<file path="src/rtl/mode_pkg.sv">
`default_nettype none
// =====================================================================
// Module   : mode_pkg
// Brief    : Shared types, mode constants and thermometer decoder for
//            the front-panel mode selector.
// Revision : 1.0
// =====================================================================
package mode_pkg;

    localparam int MAX_MODE_W  = 5;
    localparam int MAX_THERM_W = (1 << MAX_MODE_W) - 1;

    typedef enum logic [1:0] {
        ST_IDLE   = 2'd0,
        ST_PEND   = 2'd1,
        ST_COMMIT = 2'd2
    } state_t;

    localparam logic [1:0] MODE_OFF = 2'd0;
    localparam logic [1:0] MODE_1   = 2'd1;
    localparam logic [1:0] MODE_2   = 2'd2;
    localparam logic [1:0] MODE_3   = 2'd3;

    // Returns {err, mode}; field is zero-extended, only the low therm_w bits matter.
    function automatic logic [MAX_MODE_W:0] therm_decode(
        input logic [MAX_THERM_W-1:0] field,
        input int                     therm_w,
        input logic [MAX_MODE_W-1:0]  default_mode
    );
        logic [MAX_MODE_W:0]    res;
        logic [MAX_THERM_W-1:0] ones;
        res  = {1'b1, default_mode};
        ones = '0;
        for (int k = 1; k <= MAX_THERM_W; k++) begin
            ones = {ones[MAX_THERM_W-2:0], 1'b1};
            if ((k <= therm_w) && (field == ones)) begin
                res = {1'b0, k[MAX_MODE_W-1:0]};
            end
        end
        return res;
    endfunction

endpackage
`default_nettype wire

</file>
<file path="src/rtl/switch_debounce.sv">
`default_nettype none
// =====================================================================
// Module   : switch_debounce
// Brief    : Two-flop synchroniser plus whole-vector debounce counter.
// Revision : 1.0
// =====================================================================
module switch_debounce #(
    parameter int W      = 8,
    parameter int CYCLES = 50000
) (
    input  logic         clk,
    input  logic         rst_n,
    input  logic [W-1:0] din,
    output logic [W-1:0] dout,
    output logic         vld
);

    localparam int             CNT_W     = $clog2(CYCLES);
    localparam logic [CNT_W-1:0] c_cnt_max = CNT_W'(CYCLES - 1);

    logic [W-1:0]     r_sync1;
    logic [W-1:0]     r_sync2;
    logic [W-1:0]     r_last;
    logic [W-1:0]     r_stable;
    logic [CNT_W-1:0] r_cnt;
    logic             r_vld;

    always_ff @(posedge clk or negedge rst_n) begin
        if (!rst_n) begin
            r_sync1  <= '0;
            r_sync2  <= '0;
            r_last   <= '0;
            r_stable <= '0;
            r_cnt    <= '0;
            r_vld    <= 1'b0;
        end else begin
            r_sync1 <= din;
            r_sync2 <= r_sync1;
            r_last  <= r_sync2;
            // Any movement on any bit restarts the whole-vector stability window.
            if (r_sync2 != r_last) begin
                r_cnt <= '0;
            end else if (r_cnt != c_cnt_max) begin
                r_cnt <= r_cnt + CNT_W'(1);
            end else begin
                r_stable <= r_sync2;
                r_vld    <= 1'b1;
            end
        end
    end

    assign dout = r_stable;
    assign vld  = r_vld;

endmodule
`default_nettype wire

</file>
<file path="src/rtl/mode_selector.sv">
`default_nettype none
// =====================================================================
// Module   : mode_selector
// Brief    : Debounced DIP-switch front panel: LED mirror, thermometer
//            mode decode and busy-gated mode commit with change strobe.
// Revision : 1.0
// =====================================================================
module mode_selector
    import mode_pkg::*;
#(
    parameter int                SW_W            = 8,
    parameter int                MODE_W          = 2,
    parameter int                DEBOUNCE_CYCLES = 50000,
    parameter logic [MODE_W-1:0] DEFAULT_MODE    = {MODE_W{1'b1}}
) (
    input  logic              clk,
    input  logic              rst_n,
    input  logic [SW_W-1:0]   dipswitch,
    input  logic              busy,
    output logic [SW_W-1:0]   led,
    output logic [MODE_W-1:0] mode,
    output logic              mode_changed,
    output logic              pattern_err,
    output logic              pending
);

    localparam int THERM_W = (1 << MODE_W) - 1;

    logic [SW_W-1:0]        w_stable;
    logic                   w_vld;
    logic [MAX_THERM_W-1:0] w_field_ext;
    logic [MAX_MODE_W-1:0]  w_default_ext;
    logic [MAX_MODE_W-1:0]  w_mode_ext;
    logic [MAX_MODE_W:0]    w_dec;
    logic                   w_err;
    logic [MODE_W-1:0]      w_target;
    logic                   w_differs;
    logic                   w_load;
    state_t                 w_next;

    state_t                 r_state;
    logic [SW_W-1:0]        r_led;
    logic [MODE_W-1:0]      r_mode;
    logic                   r_changed;
    logic                   r_err;

    switch_debounce #(
        .W      (SW_W),
        .CYCLES (DEBOUNCE_CYCLES)
    ) u_debounce (
        .clk   (clk),
        .rst_n (rst_n),
        .din   (dipswitch),
        .dout  (w_stable),
        .vld   (w_vld)
    );

    always_comb begin
        w_field_ext                 = '0;
        w_field_ext[THERM_W-1:0]    = w_stable[THERM_W-1:0];
        w_default_ext               = '0;
        w_default_ext[MODE_W-1:0]   = DEFAULT_MODE;
        w_mode_ext                  = '0;
        w_mode_ext[MODE_W-1:0]      = r_mode;
    end

    assign w_dec     = therm_decode(w_field_ext, THERM_W, w_default_ext);
    assign w_err     = w_dec[MAX_MODE_W];
    assign w_target  = w_dec[MODE_W-1:0];
    // Compared at full decoder width so the upper (always-zero) bits are consumed.
    assign w_differs = (w_dec[MAX_MODE_W-1:0] != w_mode_ext);

    always_comb begin
        w_next = r_state;
        w_load = 1'b0;
        case (r_state)
            ST_IDLE: begin
                if (w_vld && w_differs) begin
                    w_next = ST_PEND;
                end
            end
            ST_PEND: begin
                if (!w_differs) begin
                    w_next = ST_IDLE;
                end else if (!busy) begin
                    w_next = ST_COMMIT;
                    w_load = 1'b1;
                end
            end
            ST_COMMIT: begin
                w_next = ST_IDLE;
            end
            default: begin
                w_next = ST_IDLE;
            end
        endcase
    end

    always_ff @(posedge clk or negedge rst_n) begin
        if (!rst_n) begin
            r_state   <= ST_IDLE;
            r_led     <= '0;
            r_mode    <= '0;
            r_changed <= 1'b0;
            r_err     <= 1'b0;
        end else begin
            r_state   <= w_next;
            r_led     <= w_stable;
            r_changed <= (r_state == ST_COMMIT);
            if (w_load) begin
                r_mode <= w_target;
            end
            if (w_vld) begin
                r_err <= w_err;
            end
        end
    end

    assign led          = r_led;
    assign mode         = r_mode;
    assign mode_changed = r_changed;
    assign pattern_err  = r_err;
    assign pending      = (r_state == ST_PEND);

endmodule
`default_nettype wire

</file>
<file path="config.mk">
export PLATFORM = ihp-sg13g2
export DESIGN_NAME = mode_selector
export DESIGN_NICKNAME = d
export VERILOG_FILES = /design/src/rtl/mode_pkg.sv /design/src/rtl/switch_debounce.sv /design/src/rtl/mode_selector.sv
export SDC_FILE = /design/constraint.sdc
export NUM_CORES = 1
export LEC_CHECK = 0
export BUFFER_PORTS_ARGS = -buffer_cell sg13g2_buf_2
export CAP_MARGIN = 20
export CORE_MARGIN = 22
export CORE_UTILIZATION = 45
export DETAILED_ROUTE_END_ITERATION = 10
export GPL_TIMING_DRIVEN = 1
export HOLD_SLACK_MARGIN = 0.03
export PLACE_DENSITY = 0.66
export RECOVER_POWER = 100
export SLEW_MARGIN = 20
export SYNTH_ARGS = -nofsm -noshare
export SYNTH_HDL_FRONTEND = slang
export SYNTH_HIERARCHICAL = 1
export SYNTH_SLANG_ARGS = --single-unit
</file>
<file path="constraint.sdc">
create_clock -name clk -period 3.4 [get_ports clk]
set_input_delay 0.34 -clock clk [delete_from_list [all_inputs] [get_ports clk]]
set_output_delay 0.34 -clock clk [all_outputs]
set_load 0.05 [all_outputs]
</file>
==> Word level (Yosys, flattened, before mapping) <==
Index checks and enable logic that the tools add are counted.
{ "word_totals": {"in_bits": 11, "ff_bits": 63} }
{ "classes": {"reduce_logical": 5, "bitwise": 2, "addsub": 1, "mux": 12, "n_eq_ne": 10} }
{ "ops": {"columns": ["op", "n"], "rows": [
  ["$mux W16", 2],
  ["$mux W6", 3],
  ["$add A16 B1 Y16 const B", 1],
  ["$ne A16 B16 Y1 const B", 1],
  ["$ne A8 B8 Y1", 1],
  ["$mux W2", 3],
  ["$ne A5 B2 Y1", 1],
  ["$pmux W2 S2", 1],
  ["$reduce_and A2 Y1", 2],
  ["$eq A3 B1 Y1 const B", 1],
  ["$eq A3 B2 Y1 const B", 1],
  ["$eq A3 B3 Y1 const B", 1],
  ["$mux W1", 3],
  ["$ne A3 B3 Y1 const B", 1],
  ["$eq A2 B1 Y1 const B", 1],
  ["$eq A2 B2 Y1 const B", 1],
  ["$logic_not A2 Y1", 1],
  ["$ne A2 B2 Y1 const B", 1],
  ["$not A1 Y1", 2],
  ["$reduce_bool A2 Y1", 1],
  ["$logic_and A1 B1 Y1", 1]
]} }

==> Logic depth before layout (Yosys ltp) <==
Gate-level depths: netlist (run 1).
{ "depth": {"ltp_word": 8, "ltp_mapped": 7, "depth_no_buf": 5} }

==> By module <==
Netlist (run 1), hierarchy kept.
{ "by_module_without_submodules": {"columns": ["module", "cells_each", "seq_area_each_um2", "area_each_um2", "n_inst"], "rows": [
  ["switch_debounce", 135, 2400.5, 3376.6, 1],
  ["mode_selector", 36, 685.8, 925.3, 1]
]} }

==> Worst setup path before layout (run 1) <==
OpenSTA, ideal clock, no wires.
{ "synth_timing": {"path_type": "register to register", "start": "reg u_debounce.r_cnt[0]", "end": "reg u_debounce.r_stable[1] (netlist: u_debounce/dout[1])", "setup_slack_ps": 2161, "t_arrival_ps": 1118, "period_less_slack_ps": 1239, "path_buffers": 2, "required_time_ps": 3278, "setup_ps": 122, "stages_incl_launch_ff": 8, "cell_sequence": "dfrbpq_1 nand4_1 nor4_1 and3_1 buf_8 nor2b_2 buf_8 mux2_1"} }
{ "synth_between": {"elab_chain_len": 3} }
{ "synth_lines": {"columns": ["element", "line", "rtl"], "rows": [
  ["start: declaration", "switch_debounce.sv:25", "logic [CNT_W-1:0] r_cnt;"],
  ["start signal: assignment", "switch_debounce.sv:44", "r_cnt <= r_cnt + CNT_W'(1);"],
  ["$ne A16 B16 Y1", "switch_debounce.sv:43", "end else if (r_cnt != c_cnt_max) begin"],
  ["$not A1 Y1 (no line)", null, null],
  ["$reduce_and A2 Y1 (no line)", null, null],
  ["end signal: assignment", "switch_debounce.sv:46", "r_stable <= r_sync2;"],
  ["end: declaration", "switch_debounce.sv:24", "logic [W-1:0] r_stable;"]
]} }
Every way passes these cells.
A chain may end at the register's enable or synchronous reset.

==> Final worst setup path (run 1) <==
{ "layout_timing": {"start": "reg u_debounce.r_cnt[0]", "end": "reg u_debounce.r_stable[3] (netlist: u_debounce/dout[3])"} }
Same word-level chain as after synthesis.

==> metrics.md, run 1 <==
| Metric | Value |
|---|---|
| Outcome | `finished, violations left` |
| Violated checks | `max-fanout violations` |
| WL/cell | `23.9 um` |
| H-tree depth | `4` |
| Wl on Metal2 | `2.87 mm` |
| Crit path cell chain | `nand4_1 -> nor4_1 -> and3_1 -> nor2b_1 -> buf_1 -> mux2_1` |
| Initial Util | `46.7%` |
| Starting DRC count in detailed routing | `73` |
| Tmin final | `1.69 ns` |
| Area grow syn2layout | `13.3%` |
| Chip width | `142 um` |
| Gr ovfl total | `0` |
| Place WS | `1.75 ns` |
| Area occupied by multi-input gates | `1090 um^2` |
| Syn Nets | `182` |
| Total core area | `9210 um^2` |
| # rows | `25` |
| Remaining antenna violation count after routing | `0` |
| Nets | `232` |
| Final HPWL DP | `4.01 mm` |
| Sequential Area | `3090 um^2` |
| Mapped Cells | `171` |
| Cell Area, Synth | `4300 um^2` |
| Critical setup path kind | `reg2reg` |
| Register area share after synthesis | `71.7%` |
| Final worst-path cycle share | `49.7%` |
| GPL Wtd Cong | `0.489` |
| Final setup vio count | `0` |
| Max stage delay on crit path | `0.25 ns` |
| Tap cells | `0` |
| Required @ worst endpoint | `3.60 ns` |
| Leakage | `0.300 uW` |
| Synth warnings | `4` |
| Pwr dens | `322 nW/um^2` |
| Average size of a mapped cell | `25.2 um^2` |
| Routed WL | `5.26 mm` |
| Endpoint type of the worst setup path | `flip-flop` |
| Pre-antenna DRT Iters | `4` |
| Setup WS post-layout | `1.71 ns` |
| Worst-Skew Late Latency | `0.32 ns` |
| Routed via count | `1295` |
| Total GRT Usage | `4.09%` |
| Share of layout cells above drive strength 1 | `12.3%` |
| Crit-path slowest cell | `nor4_1` |
| First-pass GRT wire length | `8.71 mm` |
| Crit path DAT | `1.89 ns` |
| Clk root buf | `buf_4` |
| DRC viols | `0` |
| Synth cell types | `29` |
| Post-CTS Repair Setup Buffers | `0` |
| Die ar. | `20100 um^2` |
| TritonCTS clock tree | `done` |
| Routed wl Metal3 | `2.32 mm` |
| Fill count | `480` |
| Cell family with most CP delay | `simple AND/OR/NAND/NOR gates` |
| Inserted Clock Buffers | `17` |
| Max_slew headroom | `80.2%` |
| Max-fanout violation count | `1` |
| Worst-Margin Slew | `0.496 ns` |
| Buffers on Ports | `23` |
| Fin Setup TNS | `0 ns` |
| Largest net degree at the start of global routing | `17` |
| RSZ-0062 raised after global routing | `false` |
| Antenna cells | `0` |
| Max-cap violations | `0` |
| Metal4 wire length | `67 um` |
| Vias in the first global route | `1377` |
| Synthesized flop and latch total | `63` |
| Max-slew violation total from the final report | `0` |
| Clk sinks | `63` |
| Clock skew | `0.00426 ns` |
| Die span in y | `142 um` |
| CP bufs+invs | `1` |
| Clk slew on worst S/H paths | `0.03 ns` |
| CP max FO | `8` |
| Clk buf depth | `2` |
| Initial antenna violation count | `0` |
| Num ports | `24` |
| Fmax | `0.591 GHz` |
| Final Hold Vio Count | `0` |
| Min-delay worst type | `in2reg` |
| Worst IR Drop VDD | `4.50 mV` |
| Post-CTS Resized | `0` |
| DR vias/cell | `5.89` |
| Critical Path Source Type | `flip-flop` |
| CTS Hold Buffers Added | `0` |
flip-flops by register name, summed over array words and instances, names as in the netlist:
| name | count |
|---|---|
| u_debounce/r_cnt | 16 |
| led | 8 |
| u_debounce/dout | 8 |
| u_debounce/r_last | 8 |
| u_debounce/r_sync1 | 8 |
| u_debounce/r_sync2 | 8 |
| mode | 2 |
| r_state | 2 |
| mode_changed | 1 |
| pattern_err | 1 |
| u_debounce/vld | 1 |
where the power goes:
group / internal (uW) / switching [uW] / total, uW
sequential: 1010 / 4.12 / 1010
clock: 354 / 187 / 541
combinational: 7.55 / 11.7 / 19.3
kinds of logic (layout without fill, tap and decap cells):
logic type             Yosys count  in the layout  synth area share, %
XOR/XNOR                        20             20                 6.75
flip-flops                      63             63                 71.7
AND/OR/NAND/NOR                 59             59                 12.9
buffers and inverters           10             59                 2.19
multiplexers                    11             11                 4.64
AO/OA/AOI/OAI                    8              8                 1.73
path summary, 6_finish.rpt:
path | startpoint | to | slack, ns | depth (start not counted)
setup / recovery | u_debounce/r_cnt[0]$_DFFE_PN0P_ | u_debounce/dout[3]$_DFFE_PN0P_ | 1.71 | 6
hold / removal | dipswitch[0] | u_debounce/r_sync1[0]$_DFF_PN0_ | 0.10 | 1
setup reg to reg | u_debounce/r_cnt[0]$_DFFE_PN0P_ | u_debounce/dout[3]$_DFFE_PN0P_ | 1.71 | 6
hold reg to reg | u_debounce/r_sync1[3]$_DFF_PN0_ | u_debounce/r_sync2[3]$_DFF_PN0_ | 0.19 | 0
max in group asynchronous | rst_n | r_state[0]$_DFFE_PN0P_ | 2.32 | 4
min in group asynchronous | rst_n | u_debounce/r_sync2[4]$_DFF_PN0_ | 0.31 | 1
cell usage in the layout (no fill, tap or decap), drive strengths merged:
cell type	Yosys	layout
xnor2	6	6
a21oi	4	4
nor4	6	6
nor2	19	19
or3	1	1
and3	2	2
buf	3	51
nand3	3	3
inv	7	8
and2	1	1
nand2	8	8
nor3	4	4
mux2	11	11
nand2b	2	2
o21ai	3	3
nand4	3	3
and4	2	2
xor2	14	14
a22oi	1	1
nor2b	6	6
or2	2	2
dfrbpq	63	63
synth_stat cells, drive strengths merged:
cell	n	area, um^2
nor2b	6	61.7
and2	1	9.07
or2	2	18.1
nor3	4	43.5
xor2	14	203
nor4	6	76.2
xnor2	6	87.1
nand4	3	32.7
nor2	19	142
mux2	11	200
buf	3	54.4
dfrbpq	63	3090
a21oi	4	36.3
nand3	3	27.2
a22oi	1	10.8
and4	2	29.0
nand2	8	61.7
inv	7	39.9
and3	2	25.4
or3	1	12.7
o21ai	3	27.2
nand2b	2	18.1
metal layers:
| metal | track usage (%) | vias to the layer above | share of wire [%] |
|---|---|---|---|
| Metal1 | - | 722 | - |
| Metal2 | 10.4 | 558 | 55 |
| Metal3 | 6.38 | 15 | 44 |
| Metal4 | 0.0706 | 0 | 1.3 |
| Metal5 | 0 | - | 0 |
layout make-up:
type,instances,area share (%)
Inverter,7,0.819
Clock inverter,1,0.112
Timing Repair Buffer,34,5.40
Sequential cell,63,63.3
Multi-Input combinational cell,98,22.3
Clock buffer,17,8.04
worst register-to-register path: cells and delay by family, from the launching register on:
family	cells	stage delay (ns)
and+or+nand+nor	4	0.91
DFF	1	0.22
muxes	1	0.21
buffers and inverters	1	0.23
metrics by stage:
stage	util (%)	cell area (um^2)	total power (uW)	hold slack, ns	cells
CTS	53.6	4930	1590	0.0906	220
global route	52.9	4880	1620	0.0679	220
global placement	49.3	4540	1040	0.185	202
finish	52.9	4880	1570	0.104	220
floorplan	-	4300	1020	0.184	171
detailed placement	49.3	4540	1040	0.184	202
No activity file was read; power rests on OpenSTA's default activity.
==> run 2: changes to the inputs <==
clock period = 1.7 ns   (was 3.4 ns; I/O delays follow)
==> run 2 against run 1 <==
- the run still ends with max-fanout violations unresolved
- wire length grew 10%
- global-route usage grew 0.26 points
- utilization grew 1.9 points
- critical endpoint is now u_debounce/r_cnt[15]$_DFFE_PN0P_
==> metrics.md, run 2 (synthesis gave the netlist of run 1 again) <==
| Metric | Value |
|---|---|
| Outcome | `finished, violations left` |
| Violated checks | `max-fanout violations` |
| Wl on Metal2 | `3.34 mm` |
| Fmax | `0.656 GHz` |
| Largest net degree at the start of global routing | `17` |
| Final worst-path cycle share | `89.6%` |
| WL/cell | `24.9 um` |
| Pre-antenna DRT Iters | `4` |
| GPL Wtd Cong | `0.483` |
| CP max FO | `8` |
| Max-slew violation total from the final report | `0` |
| RSZ-0062 raised after global routing | `false` |
| First-pass GRT wire length | `9.26 mm` |
| Tmin final | `1.52 ns` |
| Most frequent cells in the layout | `dfrbpq_1, buf_1, nor2_1` |
| Max stage delay on crit path | `0.50 ns` |
| R2r endpoint | `u_debounce/r_cnt[15]$_DFFE_PN0P_` |
| Setup WS post-layout | `0.176 ns` |
| Clk sinks | `63` |
| Clock skew | `0.00229 ns` |
| Total GRT Usage | `4.35%` |
| Endpoint type of the worst setup path | `flip-flop` |
| Final Hold Vio Count | `0` |
| Num ports | `24` |
| Antenna cells | `0` |
| Area grow syn2layout | `17.4%` |
| Worst-Skew Late Latency | `0.32 ns` |
| Crit-path slowest cell | `nor3_1` |
| Min-delay worst type | `in2async` |
| Initial Util | `46.7%` |
| TritonCTS clock tree | `done` |
| H-tree depth | `4` |
| Routed WL | `5.80 mm` |
| Final HPWL DP | `4.31 mm` |
| Critical Path Source Type | `flip-flop` |
| Initial antenna violation count | `0` |
| CP bufs+invs | `0` |
| Clk slew on worst S/H paths | `0.03 ns` |
| Max_slew headroom | `77.4%` |
| Worst R2R Setup Slack | `0.18 ns` |
| Total core area | `9210 um^2` |
| Routed wl Metal3 | `2.39 mm` |
| DR vias/cell | `6.01` |
| Metal4 wire length | `63 um` |
| Most common cell after layout, fill and taps aside | `dfrbpq_1` |
| Share of layout cells above drive strength 1 | `11.6%` |
| Clk buf depth | `2` |
| Die span in y | `142 um` |
| Final setup vio count | `0` |
| Critical setup path kind | `reg2reg` |
| Max reg flops | `16` |
| Required @ worst endpoint | `1.89 ns` |
| Inserted Clock Buffers | `17` |
| Post-CTS Resized | `0` |
| DRC viols | `0` |
| Max-cap violations | `0` |
| Crit path DAT | `1.71 ns` |
| Buffers on Ports | `23` |
| Crit. Startpoint | `u_debounce/r_cnt[1]$_DFFE_PN0P_` |
| # rows | `25` |
| Place WS | `0.0782 ns` |
| Remaining antenna violation count after routing | `0` |
| Nets | `245` |
| Leakage | `0.289 uW` |
| Worst-Margin Slew | `0.566 ns` |
| Gr ovfl total | `0` |
| Worst IR Drop VDD | `3.83 mV` |
| Clk root buf | `buf_4` |
| Max-fanout violation count | `1` |
| Tap cells | `0` |
| Critical Path End | `u_debounce/r_cnt[15]$_DFFE_PN0P_` |
| Biggest register | `u_debounce/r_cnt` |
| CP most frequent cell | `nand4_1` |
| Chip width | `142 um` |
| Fin Setup TNS | `0 ns` |
| Crit path cell chain | `nand4_1 -> nor3_1 -> nand4_1 -> xor2_1 -> nor2_1` |
| Routed via count | `1400` |
| Die ar. | `20100 um^2` |
| Worst reg2reg path depth | `5` |
| Critical Path Stages | `5` |
| R2r startpoint | `u_debounce/r_cnt[1]$_DFFE_PN0P_` |
| Pwr dens | `625 nW/um^2` |
| Fill count | `487` |
| Vias in the first global route | `1490` |
| Cell family with most CP delay | `simple AND/OR/NAND/NOR gates` |
| Starting DRC count in detailed routing | `70` |
## run 2: metrics by stage
stage	hold slack, ns	power [uW]	util, %	area [um^2]	cells
detailed placement	0.184	2080	49.4	4550	204
finish	0.127	3160	54.9	5050	233
global placement	0.184	2080	49.4	4550	204
CTS	0.0608	3180	55.3	5100	231
global route	0.122	3250	54.9	5050	233
floorplan	0.184	2050	-	4300	171
## run 2: how the worst min path moves through the flow
stage	slack, ns	end	depth (start not counted)
finish	0.13	u_debounce/r_sync2[0]$_DFF_PN0_	1
global route	0.12	u_debounce/r_sync2[4]$_DFF_PN0_	1
CTS	0.06	u_debounce/r_sync2[0]$_DFF_PN0_	1
detailed placement	0.18	u_debounce/r_sync2[3]$_DFF_PN0_	0
global placement	0.18	u_debounce/r_sync2[2]$_DFF_PN0_	0
floorplan	0.18	u_debounce/r_sync2[0]$_DFF_PN0_	0
## run 2: cell type report
| class | instances | area [um^2] | area share, % |
|---|---|---|---|
| sequential | 63 | 3090 | 61.1 |
| inverter | 7 | 39.9 | 0.790 |
| clock inverter | 1 | 5.44 | 0.108 |
| timing repair buffer | 47 | 439 | 8.69 |
| multi-input combinational | 98 | 1090 | 21.6 |
| clock buffer | 17 | 392 | 7.76 |
## run 2: timing repair
action                                 4_1_cts  5_1_grt
setup endpoints to repair                    0        3
endpoints found under the hold margin        9        0
setup buffers                                0        2
hold buffers                                 9        0
## run 2: report_power, final
group / internal, uW / switching [uW]
clock network: 708 / 377
logic: 26.8 / 26.0
registers: 2010 / 8.27
## run 2: layer usage
layer	up-vias	share of wire (%)	GRT usage [%]
Metal5	-	0	0
Metal4	0	1.1	0.0235
Metal3	17	41	6.65
Metal2	635	58	11.3
Metal1	748	-	-
==> run 3: changes to the inputs <==
CTS_CLUSTER_DIAMETER = 80   (was default)
GPL_TIMING_DRIVEN = 0   (was 1)
==> run 3 against run 2 <==
- the run still ends with max-fanout violations unresolved
- critical path depth grew 3
- via count shrank 1.6%
- power grew 0.37%
- worst setup slack gained 0.0014 ns
- global-route usage is essentially flat
- register-to-register slack is essentially flat
- worst hold slack gained 0.064 ns
- clock-buffer cell count is the same
- die area is the same
- fmax is essentially flat
==> metrics.md, run 3 (synthesis gave the netlist of run 1 again) <==
| Metric | Value |
|---|---|
| Crit. Startpoint | `u_debounce/r_cnt[0]$_DFFE_PN0P_` |
| Pre-antenna DRT Iters | `4` |
| Max_slew headroom | `80.9%` |
| WL/cell | `24.3 um` |
| Clk root buf | `buf_4` |
| Outcome | `finished, violations left` |
| Required @ worst endpoint | `1.91 ns` |
| RSZ-0062 raised after global routing | `false` |
| Worst-Margin Slew | `0.480 ns` |
| Most frequent cells in the layout | `dfrbpq_1, buf_1, nor2_1` |
| Routed via count | `1377` |
| Tap cells | `0` |
| Remaining antenna violation count after routing | `0` |
| Max-cap violations | `0` |
| CP max FO | `8` |
| Most common cell after layout, fill and taps aside | `dfrbpq_1` |
| Endpoint type of the worst setup path | `flip-flop` |
| DRC viols | `0` |
| Pwr dens | `622 nW/um^2` |
| Clk slew on worst S/H paths | `0.03 ns` |
| Fill count | `479` |
| Gr ovfl total | `0` |
| Critical setup path kind | `reg2reg` |
| CP bufs+invs | `3` |
| Max-fanout violation count | `1` |
| Worst-Skew Late Latency | `0.33 ns` |
| Total GRT Usage | `4.38%` |
| Final HPWL DP | `4.11 mm` |
| Crit path cell chain | `nand4_1 -> nor4_1 -> and3_1 -> buf_8 -> nor2b_2 -> buf_8 -> buf_2 -> mux2_1` |
| Routed WL | `5.69 mm` |
| Crit path DAT | `1.73 ns` |
| Share of layout cells above drive strength 1 | `13.2%` |
| DR vias/cell | `5.88` |
| Max-slew violation total from the final report | `0` |
| Setup WS post-layout | `0.178 ns` |
| Area grow syn2layout | `18.5%` |
| Sequential Area | `3090 um^2` |
| Final worst-path cycle share | `89.5%` |
| First-pass GRT wire length | `9.30 mm` |
| Tmin final | `1.52 ns` |
| Area occupied by multi-input gates | `1090 um^2` |
| GPL Wtd Cong | `0.491` |
| Final Hold Vio Count | `0` |
| Place WS | `0.0724 ns` |
| Chip width | `142 um` |
| Cell family with most CP delay | `simple AND/OR/NAND/NOR gates` |
| Vias in the first global route | `1504` |
| Nets | `246` |
| Max stage delay on crit path | `0.22 ns` |
| Inserted Clock Buffers | `17` |
| Antenna cells | `0` |
| Leakage | `0.289 uW` |
| TritonCTS clock tree | `done` |
| Biggest register | `u_debounce/r_cnt` |
| Die span in y | `142 um` |
| Clk sinks | `63` |
| Clk buf depth | `2` |
| Total core area | `9210 um^2` |
| Clock skew | `0.00269 ns` |
| Fmax | `0.657 GHz` |
| Initial antenna violation count | `0` |
| Min-delay worst type | `reg2reg` |
| Crit-path slowest cell | `dfrbpq_1` |
| H-tree depth | `4` |
| Buffers on Ports | `23` |
| Largest net degree at the start of global routing | `17` |
| Critical Path Source Type | `flip-flop` |
| Final setup vio count | `0` |
| Worst IR Drop VDD | `5.55 mV` |
| Hold path start | `u_debounce/r_sync1[7]$_DFF_PN0_` |
| Violated checks | `max-fanout violations` |
| Starting DRC count in detailed routing | `129` |
| Fin Setup TNS | `0 ns` |
| Die ar. | `20100 um^2` |
| R2r startpoint | `u_debounce/r_cnt[0]$_DFFE_PN0P_` |
| # rows | `25` |
| Num ports | `24` |
| Initial Util | `46.7%` |
| CP most frequent cell | `buf_8` |
| Max reg flops | `16` |
==> run 3: changes by cell type in the layout (fill, tap and decap cells not counted) <==
cell,previous run,this run
nor2b_1,6,5
buf_8,16,18
buf_1,29,27
buf_2,9,10
nor2b_2,0,1
==> run 3: per-layer routing <==
layer	track usage (%)	vias to the layer above	routed length (um)
Metal1	-	752	-
Metal2	11.3	611	3180
Metal3	6.77	14	2430
Metal4	0.0706	0	76
Metal5	0	-	0
==> run 3: path summary, 6_finish.rpt <==
path	endpoint	slack (ns)	depth (start not counted)
max in group asynchronous	u_debounce/dout[0]$_DFFE_PN0P_	1.14	3
max	u_debounce/dout[7]$_DFFE_PN0P_	0.18	8
max reg2reg	u_debounce/dout[7]$_DFFE_PN0P_	0.18	8
min	u_debounce/r_sync2[7]$_DFF_PN0_	0.19	0
min reg2reg	u_debounce/r_sync2[7]$_DFF_PN0_	0.19	0
min in group asynchronous	u_debounce/r_last[7]$_DFF_PN0_	0.20	2
==> run 3: power breakdown <==
group          internal, uW  switching (uW)
Clock                   709             388
Sequential             2010            8.05
Combinational          27.2            26.0
Total                  2750             422
==> run 3: stage by stage <==
step / total power [uW] / util [%] / area (um^2) / instances / hold WS, ns
after floorplan: 2050 / - / 4300 / 171 / 0.184
after detailed placement: 2080 / 50.0 / 4600 / 207 / 0.184
final: 3170 / 55.3 / 5100 / 234 / 0.191
after CTS: 3200 / 55.9 / 5150 / 234 / 0.174
after global placement: 2070 / 49.0 / 4510 / 194 / 0.184
after global routing: 3260 / 55.3 / 5100 / 234 / 0.198
==> run 3: final cells by class <==
type	count	share of cell area, %
Clock inverter	1	0.107
Clock buffer	17	7.69
Inverter	7	0.783
Buffer	3	1.07
Sequential cell	63	60.6
Multi-Input combinational cell	98	21.4
Timing Repair Buffer	45	8.37
==> run 3: worst register-to-register path, stage by stage (launching register included) <==
cell      delay [ns]
dfrbpq_1        0.22
nand4_1         0.21
nor4_1          0.19
and3_1          0.17
buf_8           0.09
nor2b_2         0.11
buf_8           0.09
buf_2           0.14
mux2_1          0.19
==> run 3: repair_timing <==
item,CTS,global route
setup buffers,0,0
hold buffers,9,0
hold endpoints to repair,9,0
endpoints found under the setup margin,0,8
resized for setup,0,1
